--- src/rtl/gate_filter_pkg.sv ---
// Shared defaults and sizing helpers for the gate-output filter.
// Latency: n/a (constants and functions only).
// Backpressure: none; consumers are purely synchronous observers.
package gate_filter_pkg;

    localparam int N_CH_DEF          = 3;
    localparam int STABLE_CYCLES_DEF = 4;
    localparam int CNT_W_DEF         = 8;

    // Width of the qualification counter that must reach stable_cycles-1.
    function automatic int stab_w(input int stable_cycles);
        return $clog2(stable_cycles) + 1;
    endfunction

endpackage

--- src/rtl/gate_filter_ch.sv ---
// One channel: 2-flop synchroniser, glitch qualifier, edge pulses and counters.
// Latency: STABLE_CYCLES+2 posedges from sampling edge to filt (pulse alongside).
// Backpressure: none; GATE_FILTER_GLITCH_CNT_EN adds a rejected-glitch counter.
module gate_filter_ch
    import gate_filter_pkg::*;
#(
    parameter int STABLE_CYCLES = STABLE_CYCLES_DEF,
    parameter int CNT_W         = CNT_W_DEF
) (
    input  logic             clk,
    input  logic             rst,
    input  logic             sig_in,
    input  logic             cnt_clr,
    output logic             filt,
    output logic             rise_pulse,
    output logic             fall_pulse,
    output logic [CNT_W-1:0] edge_cnt,
`ifdef GATE_FILTER_GLITCH_CNT_EN
    output logic [CNT_W-1:0] glitch_cnt,
`endif
    output logic             settled
);

    localparam int              SW        = stab_w(STABLE_CYCLES);
    localparam logic [SW-1:0]   STAB_LAST = SW'(STABLE_CYCLES - 1);
    localparam logic [CNT_W-1:0] CNT_MAX  = {CNT_W{1'b1}};

    logic          s1;
    logic          s2;
    logic [SW-1:0] stab_cnt;
    logic          commit;

    assign settled = (s2 == filt);
    assign commit  = (s2 != filt) && (stab_cnt == STAB_LAST);

    always_ff @(posedge clk) begin
        if (rst) begin
            s1         <= 1'b0;
            s2         <= 1'b0;
            filt       <= 1'b0;
            stab_cnt   <= '0;
            rise_pulse <= 1'b0;
            fall_pulse <= 1'b0;
        end else begin
            s1         <= sig_in;
            s2         <= s1;
            rise_pulse <= 1'b0;
            fall_pulse <= 1'b0;
            if (s2 == filt) begin
                stab_cnt <= '0;
            end else if (commit) begin
                filt       <= s2;
                stab_cnt   <= '0;
                rise_pulse <= s2;
                fall_pulse <= ~s2;
            end else begin
                stab_cnt <= stab_cnt + SW'(1);
            end
        end
    end

    // Clear takes priority over a same-cycle commit, so that edge is lost.
    always_ff @(posedge clk) begin
        if (rst || cnt_clr) begin
            edge_cnt <= '0;
        end else if (commit && (edge_cnt != CNT_MAX)) begin
            edge_cnt <= edge_cnt + CNT_W'(1);
        end
    end

`ifdef GATE_FILTER_GLITCH_CNT_EN
    logic glitch;

    // A partially qualified change that collapsed back to the settled value.
    assign glitch = (s2 == filt) && (stab_cnt != '0);

    always_ff @(posedge clk) begin
        if (rst || cnt_clr) begin
            glitch_cnt <= '0;
        end else if (glitch && (glitch_cnt != CNT_MAX)) begin
            glitch_cnt <= glitch_cnt + CNT_W'(1);
        end
    end
`endif

endmodule

--- src/rtl/gate_output_filter.sv ---
// Filters N_CH asynchronous gate outputs into settled, debounced values.
// Latency: STABLE_CYCLES+2 posedges per channel; no backpressure (observer only).
// GATE_FILTER_GLITCH_CNT_EN adds the packed glitch_cnt output.
module gate_output_filter
    import gate_filter_pkg::*;
#(
    parameter int N_CH          = N_CH_DEF,
    parameter int STABLE_CYCLES = STABLE_CYCLES_DEF,
    parameter int CNT_W         = CNT_W_DEF
) (
    input  logic                  clk,
    input  logic                  rst,
    input  logic [N_CH-1:0]       sig_in,
    input  logic                  cnt_clr,
    output logic [N_CH-1:0]       filt_out,
    output logic [N_CH-1:0]       rise_pulse,
    output logic [N_CH-1:0]       fall_pulse,
    output logic [N_CH*CNT_W-1:0] edge_cnt,
`ifdef GATE_FILTER_GLITCH_CNT_EN
    output logic [N_CH*CNT_W-1:0] glitch_cnt,
`endif
    output logic                  all_settled
);

    logic [N_CH-1:0] ch_settled;

    assign all_settled = &ch_settled;

    for (genvar i = 0; i < N_CH; i++) begin : g_ch
        gate_filter_ch #(
            .STABLE_CYCLES (STABLE_CYCLES),
            .CNT_W         (CNT_W)
        ) u_ch (
            .clk        (clk),
            .rst        (rst),
            .sig_in     (sig_in[i]),
            .cnt_clr    (cnt_clr),
            .filt       (filt_out[i]),
            .rise_pulse (rise_pulse[i]),
            .fall_pulse (fall_pulse[i]),
            .edge_cnt   (edge_cnt[i*CNT_W +: CNT_W]),
`ifdef GATE_FILTER_GLITCH_CNT_EN
            .glitch_cnt (glitch_cnt[i*CNT_W +: CNT_W]),
`endif
            .settled    (ch_settled[i])
        );
    end

endmodule

--- config.mk ---
export PLATFORM = ihp-sg13g2
export DESIGN_NAME = gate_output_filter
export DESIGN_NICKNAME = d
export VERILOG_FILES = /design/src/rtl/gate_filter_pkg.sv /design/src/rtl/gate_filter_ch.sv /design/src/rtl/gate_output_filter.sv
export SDC_FILE = /design/constraint.sdc
export NUM_CORES = 1
export LEC_CHECK = 0
export BUFFER_PORTS_ARGS = -buffer_cell sg13g2_buf_1
export CAP_MARGIN = 40
export CORE_UTILIZATION = 25
export CTS_BUF_LIST = sg13g2_buf_4 sg13g2_buf_8
export CTS_CLUSTER_SIZE = 8
export DETAILED_ROUTE_END_ITERATION = 16
export SLEW_MARGIN = 10
export SYNTH_ARGS = -nofsm -noshare
export SYNTH_HDL_FRONTEND = slang
export SYNTH_SLANG_ARGS = --single-unit
--- constraint.sdc ---
create_clock -name clk -period 1.3 [get_ports clk]
set_clock_uncertainty 0.15 [all_clocks]
set_input_delay 0.195 -clock clk [delete_from_list [all_inputs] [get_ports clk]]
set_output_delay 0.195 -clock clk [all_outputs]
set_load 0.02 [all_outputs]
==> results.yml, run 1 <==
worst_setup_path:
  end_kind: "flop"
  worstPathArrival_ns: 1.16
  critPathKind: "flop to flop"
  cp-start-kind: "flop"
  cp.required_ns: 1.26
  path_max_fanout: 5
synth:
  ys_seq_area_frac: 0.577
  yosysUniqueCellTypes: 25
  synth.area.top_cells: "dfrbpq_1 58%, nor3_1 5.6%, and4_1 3.2%"
  synth-seq-cells: 48
  yosys.area.top_type: "dfrbpq_1"
  synthCells: 223
  netlist_area_um2: 4080
  netlist.area_leader.share: 0.577
  synth_area_per_cell_um2: 18.3
  yosys_warnings: 1
global_routing:
  grt_pass1_vias: 1784
  grt.overflow.total: 0
  grt_pass1_wl_um: 10900
  antenna_found_initial: 0
  grt_max_degree: 9
  gr-usage-all-layers: 0.0371
clock_tree:
  htreeDepth: 3
  clk_path_buf_depth: 2
  cts.sinks: 48
  clk_latency_ns: 0.23
  cts_buffers: 9
  clk_pin_slew_worst_paths_ns: 0.05
  cts_tree: "done"
  clockRootBuffer: "buf_4"
placement:
  hpwl_um: 5280
  placedCellCount: 308
  port_buffers: 39
  post_dp_cell_area_um2: 4690
  gp_congestion: 0.515
cells_and_area:
  fin_util: 0.310
  nets: 333
  diodes: 0
  final_cells: 325
  final_area_um2: 4920
  fillers: 1092
  layout-drive-gt1-share: 0.0646
  area_growth_pct: 20.8
sta:
  holdWs_ns: 0.0140
  tightestPinTransition_ns: 0.230
  finalCriticalPeriod_ns: 1.20
  fin_setup_tns_ns: 0
  rsz0062_at_grt: "no"
  maxSlewViolCount: 0
  slew_headroom: 0.908
  drv_fanout: 0
  min_period_over_period: 0.925
  setup_viol: 0
  hold_viol: 0
  fmax_mhz: 832
die:
  die_w_um: 163
  tap-cell-count: 0
  io_pins: 40
  die_area_um2: 26500
  start_util: 0.257
  die_h_um: 163
  coreArea_um2: 15900
  rows: 33
hold_path:
  hp-class: "input pin to flop"
status:
  status: "completed"
routing:
  metal2_length_um: 3720
  num_vias: 1696
  drtIter0Drc: 42
  drt_first_pass_iters: 4
  viasPerCell: 5.22
  route.detailed.drc: 0
  wl_metal3_um: 3010
  dr.max_layer_used: "Metal4"
  antenna_left: 0
  wl_per_cell_um: 20.8
  dr_wl_metal4_um: 30
  wirelength_um: 6760
power_and_ir_drop:
  powerDensity_nw_per_um2: 536
  leakagePower_uw: 0.688
  vdd_drop_max_v: 0.00276
run:
  cap_violations: 0
## sequential cells by signal, indices dropped and copies added, names as in the netlist
register	flops
g_ch.u_ch.filt	3
g_ch.u_ch.fall_pulse	3
g_ch.u_ch.edge_cnt	24
g_ch.u_ch.s2	3
g_ch.u_ch.rise_pulse	3
g_ch.u_ch.s1	3
g_ch.u_ch.stab_cnt	9
## per-layer routing
metal | global-route usage | up-vias
Metal4 | 0 | 0
Metal2 | 0.0897 | 726
Metal3 | 0.0617 | 7
Metal1 | - | 963
Metal5 | 0 | -
## per-stage QoR
step           setup slack (ns)  power [uW]
2_1_floorplan             0.155        2070
3_3_place_gp             0.0683        2090
3_5_place_dp             0.0543        2090
4_1_cts                  0.0189        2670
5_1_grt                 0.00411        2740
6_report                 0.0975        2640
## critical path: stages (launching register included)
cell and delay (ns):
dfrbpq_1 0.21, xnor2_1 0.14, buf_2 0.12, nor4_2 0.22
and4_1 0.21, nor3_1 0.04
## synth_stat cells (all sizes together)
master	number
nand3b	3
a221oi	4
and4	9
o21ai	4
nor4	2
xnor2	9
nand2	14
nand4	6
mux2	4
nand2b	6
nor2b	10
a21o	5
and3	5
or2	1
a21oi	12
nand3	10
nor2	10
and2	7
tiehi	1
dfrbpq	48
buf	18
inv	9
nor3	26
## layout by cell type (no fill, tap or decap)
cell,Yosys,layout
dfrbpq_2,0,3
nor3_1,25,25
a21oi_1,12,12
dlygate4sd3_1,0,3
a21o_1,5,5
buf_2,1,6
xnor2_1,9,9
a221oi_1,4,4
buf_1,17,55
tiehi,1,48
inv_1,9,9
nor2b_1,10,10
nand3b_1,3,3
and4_1,9,9
or2_1,1,1
nor4_2,2,2
mux2_1,4,4
dfrbpq_1,48,45
nor2_1,10,10
and3_1,5,5
nand2_1,14,14
buf_4,0,9
nand2b_1,6,6
nor3_2,1,1
nand3_1,10,10
and2_1,7,7
nand4_1,6,6
o21ai_1,4,4
## report_power, final
group          internal, uW  switching (uW)
Sequential             2000            4.47
Clock                   255             307
Combinational          23.6            44.4
Total                  2280             356
## repair_timing
action,in CTS,in global routing
gates resized for setup,0,7
endpoints found under the hold margin,3,0
hold buffers,3,0
cloned,0,0
pin swaps,3,8
setup buffers,3,2
endpoints found under the setup margin,1,8
## worst paths after layout
path | start | to | slack [ns] | depth (start not counted)
worst max-delay path | g_ch[0].u_ch.s2$_SDFF_PP0_ | g_ch[0].u_ch.edge_cnt[6]$_SDFFE_PP0P_ | 0.1 | 5
worst min-delay path | rst | g_ch[1].u_ch.s1$_SDFF_PP0_ | 0.01 | 2
worst min register to register | g_ch[0].u_ch.s1$_SDFF_PP0_ | g_ch[0].u_ch.s2$_SDFF_PP0_ | 0.11 | 1
worst max register to register | g_ch[0].u_ch.s2$_SDFF_PP0_ | g_ch[0].u_ch.edge_cnt[6]$_SDFFE_PP0P_ | 0.1 | 5
## cell type report
| type | count | area, um2 | area share |
|---|---|---|---|
| tie | 48 | 348 | 0.0707 |
| multi-input combinational | 147 | 1540 | 0.312 |
| timing repair buffer | 64 | 503 | 0.102 |
| clock buffer | 9 | 131 | 0.0265 |
| sequential | 48 | 2360 | 0.479 |
| inverter | 9 | 49.0 | 0.00995 |
## kinds of logic after synthesis
| family | share of synthesized area |
|---|---|
| muxes | 0.0178 |
| other | 0.00178 |
| DFF | 0.577 |
| and+or+nand+nor | 0.262 |
| xor gates and xnor gates | 0.0320 |
| AOI/OAI and AO/OA | 0.0654 |
| buffers and inverters | 0.0445 |
Note: power is estimated with default switching activity, not from simulation.
==> run 2: changes to the inputs <==
SYNTH_HIERARCHICAL = 1   (was not set)
==> results.yml, run 2 <==
run:
  cap_violations: 0
sta:
  tightestPinTransition_ns: 0.221
  slew_headroom: 0.912
  hold_viol: 0
  rsz0062_at_grt: "yes"
  holdWs_ns: 0.0468
  setup_slack_ns: 0.0544
  fmax_mhz: 803
  maxSlewViolCount: 0
  setup_viol: 0
  finalCriticalPeriod_ns: 1.25
  fin_setup_tns_ns: 0
  min_period_over_period: 0.958
  drv_fanout: 0
global_routing:
  grt_pass1_vias: 1855
  antenna_found_initial: 0
  grt_max_degree: 9
  gr-usage-all-layers: 0.0382
  grt.overflow.total: 0
  grt_pass1_wl_um: 11500
clock_tree:
  clk_pin_slew_worst_paths_ns: 0.05
  cts_buffers: 9
  htreeDepth: 3
  cts_tree: "done"
  cts.sinks: 48
  clk_latency_ns: 0.24
  clk_path_buf_depth: 2
  clockRootBuffer: "buf_4"
power_and_ir_drop:
  pwr-share-comb: 0.026
  leakagePower_uw: 0.693
  p_sw_frac: 0.139
  powerDensity_nw_per_um2: 527
  internal-power_uw: 2280
  switchingPower_uw: 370
  power.share.sequential: 0.756
  vdd_drop_max_v: 0.00372
  pwr-share-clk: 0.217
die:
  start_util: 0.257
  die_w_um: 163
  tap-cell-count: 0
  coreArea_um2: 15900
  rows: 33
  die_h_um: 163
  io_pins: 40
  die_area_um2: 26600
cells_and_area:
  diodes: 0
  largest_reg_flops: 24
  top_register: "g_ch.u_ch/edge_cnt"
  fin_util: 0.316
  final_cells: 346
  final_common_cell: "buf_1"
  layout_common_cells: "55 x buf_1, 48 x tiehi, 44 x dfrbpq_1, 30 x nor3_1, 27 x nand2_1"
  layout-drive-gt1-share: 0.0896
  area_growth_pct: 22.8
  nets: 354
  largest_registers: "g_ch.u_ch/edge_cnt x24, g_ch.u_ch/stab_cnt x9"
synth:
  synth_area_per_cell_um2: 17.4
  netlist_area_um2: 4100
  synth.area.top_cells: "dfrbpq_1 57%, nor3_1 6.6%, nand2_1 4.8%"
  synth_flop_cell: "dfrbpq_1"
  netlist.area_leader.share: 0.573
  yosys.area.top_type: "dfrbpq_1"
  synth-seq-cells: 48
  yosysUniqueCellTypes: 23
  synth_common_cells: "48 x dfrbpq_1, 30 x nor3_1, 27 x nand2_1, 21 x a21oi_1, 15 x inv_1"
  synth_most_common_cell: "dfrbpq_1"
  ys_seq_area_frac: 0.573
  synthCells: 235
  yosys_warnings: 6
routing:
  dr_wl_metal4_um: 133
  wl_per_cell_um: 20.7
  num_vias: 1866
  drtIter0Drc: 105
  antenna_left: 0
  drt_first_pass_iters: 4
  wl_metal3_um: 3040
  route.detailed.drc: 0
  wirelength_um: 7150
  viasPerCell: 5.39
  metal2_length_um: 3980
worst_setup_path:
  worstPathArrival_ns: 0.90
  cp-start-kind: "flop"
  crit_chain: "xnor2_1 > buf_2 > and3_1 > buf_8"
  end_kind: "output port"
  rrSetupSlack_ns: 0.09
  cpPeakStageDelay_ns: 0.21
  path_max_fanout: 4
  slowest_stage: "dfrbpq_2"
  critPathKind: "flop to output port"
  cp.required_ns: 0.95
placement:
  hpwl_um: 5420
  gp_congestion: 0.463
  dp_worst_setup_slack_ns: 0.0832
  placedCellCount: 327
  port_buffers: 39
status:
  status: "completed"
hold_path:
  hp-class: "input pin to flop"
## run 2: final timing paths
| check | start | to | cells after the start |
|---|---|---|---|
| hold reg to reg | g_ch[0].u_ch/s1$_SDFF_PP0_ | g_ch[0].u_ch/s2$_SDFF_PP0_ | 1 |
| setup reg to reg | g_ch[0].u_ch/s2$_SDFF_PP0_ | g_ch[0].u_ch/edge_cnt[5]$_SDFFE_PP0P_ | 6 |
| hold / removal | rst | g_ch[2].u_ch/s2$_SDFF_PP0_ | 2 |
| setup / recovery | g_ch[1].u_ch/s2$_SDFF_PP0_ | all_settled | 4 |
## run 2: per-layer routing
layer,up-vias,GRT usage,part of all wire
Metal5,-,0,0
Metal4,0,0,0.019
Metal3,26,0.0563,0.42
Metal2,817,0.102,0.56
Metal1,1023,-,-
## run 2: timing repair
action	4_1_cts	5_1_grt
setup endpoints to repair	1	6
hold buffers	3	0
gates cloned	0	0
hold endpoints to repair	3	0
pin swaps	2	2
setup buffers	4	3
gates resized for setup	4	7
## run 2: final cells by class
type,count,area (um2)
clock buffer,9,131
fill,1056,10900
inverter,15,81.6
multi-input combinational,163,1610
sequential,48,2360
tie,48,348
timing repair buffer,63,508
## run 2: stage by stage
| stage | total power [uW] | area, um2 |
|---|---|---|
| after floorplan | 2070 | 4430 |
| after global placement | 2090 | 4760 |
| after detailed placement | 2090 | 4760 |
| after CTS | 2670 | 4980 |
| after global routing | 2740 | 5030 |
| final | 2650 | 5030 |
## run 2: cell families (layout without fill, tap and decap cells)
logic type	count (synthesis)	after routing	share of synthesized area
AND/OR/NAND/NOR	127	127	0.298
flip-flops	48	48	0.573
AO/OA/AOI/OAI	30	30	0.0704
buffers and inverters	21	87	0.0319
XOR/XNOR	6	6	0.0212
other	3	48	0.00531
## run 2: worst max-delay path, delay by kind of cell, from the launching register on
kind                   cells  cell delay, ns
XOR/XNOR                   1            0.11
AND/OR/NAND/NOR            1            0.15
flip-flops                 1            0.21
buffers and inverters      2            0.20
## run 2: power by group through the flow
stage | clock (uW) | combinational, uW | sequential [uW]
floorplan | 0 | 35.1 | 2030
global placement | 0 | 54.7 | 2030
detailed placement | 0 | 55.2 | 2030
CTS | 597 | 64.1 | 2010
global route | 652 | 81.5 | 2000
finish | 577 | 70.0 | 2010
==> run 3: changes to the inputs <==
CORE_MARGIN = 20   (was not set)
==> results.yml, run 3 (same netlist as run 2, synthesis figures left out) <==
routing:
  wl_per_cell_um: 20.8
  dr_wl_metal4_um: 76
  metal2_length_um: 4120
  wirelength_um: 7240
  viasPerCell: 5.40
  drt_first_pass_iters: 4
  wl_metal3_um: 3040
  route.detailed.drc: 0
  drtIter0Drc: 86
  num_vias: 1879
  antenna_left: 0
worst_setup_path:
  slowest_stage: "dfrbpq_2"
  cp-start-kind: "flop"
  path_max_fanout: 4
  reg2reg_depth: 6
  cpPeakStageDelay_ns: 0.21
  rrSetupSlack_ns: 0.06
  reg2reg_to: "g_ch[1].u_ch/edge_cnt[2]$_SDFFE_PP0P_"
  cp.required_ns: 0.95
  crit_chain: "xnor2_1 > buf_2 > and3_2 > buf_8"
  end_kind: "output port"
  worstPathArrival_ns: 0.92
  startpoint: "g_ch[1].u_ch/s2$_SDFF_PP0_"
  r2r_start: "g_ch[1].u_ch/s2$_SDFF_PP0_"
  critPathKind: "flop to output port"
sta:
  fmax_mhz: 793
  drv_fanout: 0
  tightestPinTransition_ns: 0.209
  setup_viol: 0
  maxSlewViolCount: 0
  min_period_over_period: 0.970
  hold_viol: 0
  slew_headroom: 0.917
  finalCriticalPeriod_ns: 1.26
  setup_slack_ns: 0.0389
  rsz0062_at_grt: "yes"
hold_path:
  hold_start: "rst"
  min_to: "g_ch[2].u_ch/stab_cnt[2]$_SDFF_PP0_"
  hp-class: "input pin to flop"
  hold_depth: 2
cells_and_area:
  diodes: 0
  final_area_um2: 5050
  layout-drive-gt1-share: 0.0891
  area_growth_pct: 23.1
  seq_area_um2: 2360
  layout_common_cells: "56 x buf_1, 48 x tiehi, 46 x dfrbpq_1, 30 x nor3_1, 27 x nand2_1"
  nets: 356
  top_register: "g_ch.u_ch/edge_cnt"
  multi_input_area_um2: 1600
  largest_reg_flops: 24
  final_common_cell: "buf_1"
  fillers: 1082
  largest_registers: "g_ch.u_ch/edge_cnt x24, g_ch.u_ch/stab_cnt x9"
global_routing:
  grt_pass1_wl_um: 11600
  gr-usage-all-layers: 0.0364
  grt_pass1_vias: 1809
  grt.overflow.total: 0
  grt_max_degree: 9
  antenna_found_initial: 0
placement:
  dp_worst_setup_slack_ns: 0.114
  gp_congestion: 0.485
  post_dp_cell_area_um2: 4770
  hpwl_um: 5610
  port_buffers: 39
clock_tree:
  clk_pin_slew_worst_paths_ns: 0.05
  htreeDepth: 3
  cts_buffers: 9
  clockRootBuffer: "buf_4"
  clk_latency_ns: 0.23
  cts.sinks: 48
  clk_path_buf_depth: 2
  cts_tree: "done"
die:
  start_util: 0.257
  die_w_um: 168
  rows: 33
  coreArea_um2: 15900
  die_area_um2: 28200
  tap-cell-count: 0
  io_pins: 40
  die_h_um: 168
power_and_ir_drop:
  vdd_drop_max_v: 0.00966
  finalPower_uw: 2640
  powerDensity_nw_per_um2: 524
  leakagePower_uw: 0.688
run:
  cap_violations: 0
status:
  status: "completed"
-- run 3: cell types whose count changed in the layout (fill, tap and decap cells not counted) --
cell and delta:
nor2_1 -1, buf_4 +1, and3_1 -1, nor4_2 -1, dfrbpq_1 +2, and3_2 +1
buf_1 +1, dfrbpq_2 -2, nor2_2 +1, nor4_1 +1
-- run 3: worst max-delay path by stage --
stage / to / slack [ns] / cells after the start
after global placement: g_ch[2].u_ch/edge_cnt[5]$_SDFFE_PP0P_ / 0.13 / 5
after CTS: all_settled / 0.004 / 3
final: all_settled / 0.04 / 4
after global routing: all_settled / -0.03 / 4
after floorplan: g_ch[0].u_ch/edge_cnt[6]$_SDFFE_PP0P_ / 0.15 / 4
after detailed placement: g_ch[0].u_ch/edge_cnt[5]$_SDFFE_PP0P_ / 0.11 / 5
-- run 3: power by group --
group | internal, uW | total (uW) | switching (uW)
Clock | 255 | 565 | 310
Combinational | 27.1 | 71.3 | 44.2
Sequential | 2000 | 2010 | 4.64
Total | 2280 | 2640 | 359
-- run 3: layout make-up --
type,count,area share
Clock buffer,9,0.0259
Timing Repair Buffer,65,0.105
Sequential cell,48,0.467
Inverter,15,0.0162
Tie cell,48,0.0690
Multi-Input combinational cell,163,0.317
-- run 3: what timing repair did --
item	CTS	global route
gates resized for setup	6	2
endpoints found under the hold margin	3	0
pin swaps	2	4
setup buffers	3	5
hold buffers	3	0
setup endpoints to repair	1	6
gates cloned	0	0
-- run 3: worst max-delay path, delay by kind of cell (launching register included) --
kind	cells	cell delay [ns]
xor+xnor	1	0.11
buf+inv	2	0.20
flops	1	0.21
simple gates	1	0.16
-- run 3: through the flow --
stage / hold WS [ns] / std cells / utilization / TNS, ns
after CTS: 0.0551 / 343 / 0.314 / 0
after global routing: 0.0617 / 348 / 0.317 / -0.0408
after detailed placement: 0.101 / 328 / 0.300 / 0
final: 0.0538 / 348 / 0.317 / 0
after floorplan: 0.0932 / 280 / - / 0
after global placement: 0.0988 / 328 / 0.300 / 0
-- run 3: metal layers --
layer   share of wire  up-vias  global-route usage
Metal1              -     1031                   -
Metal2           0.57      817              0.0972
Metal3           0.42       31              0.0539
Metal4          0.010        0                   0
Metal5              0        -                   0
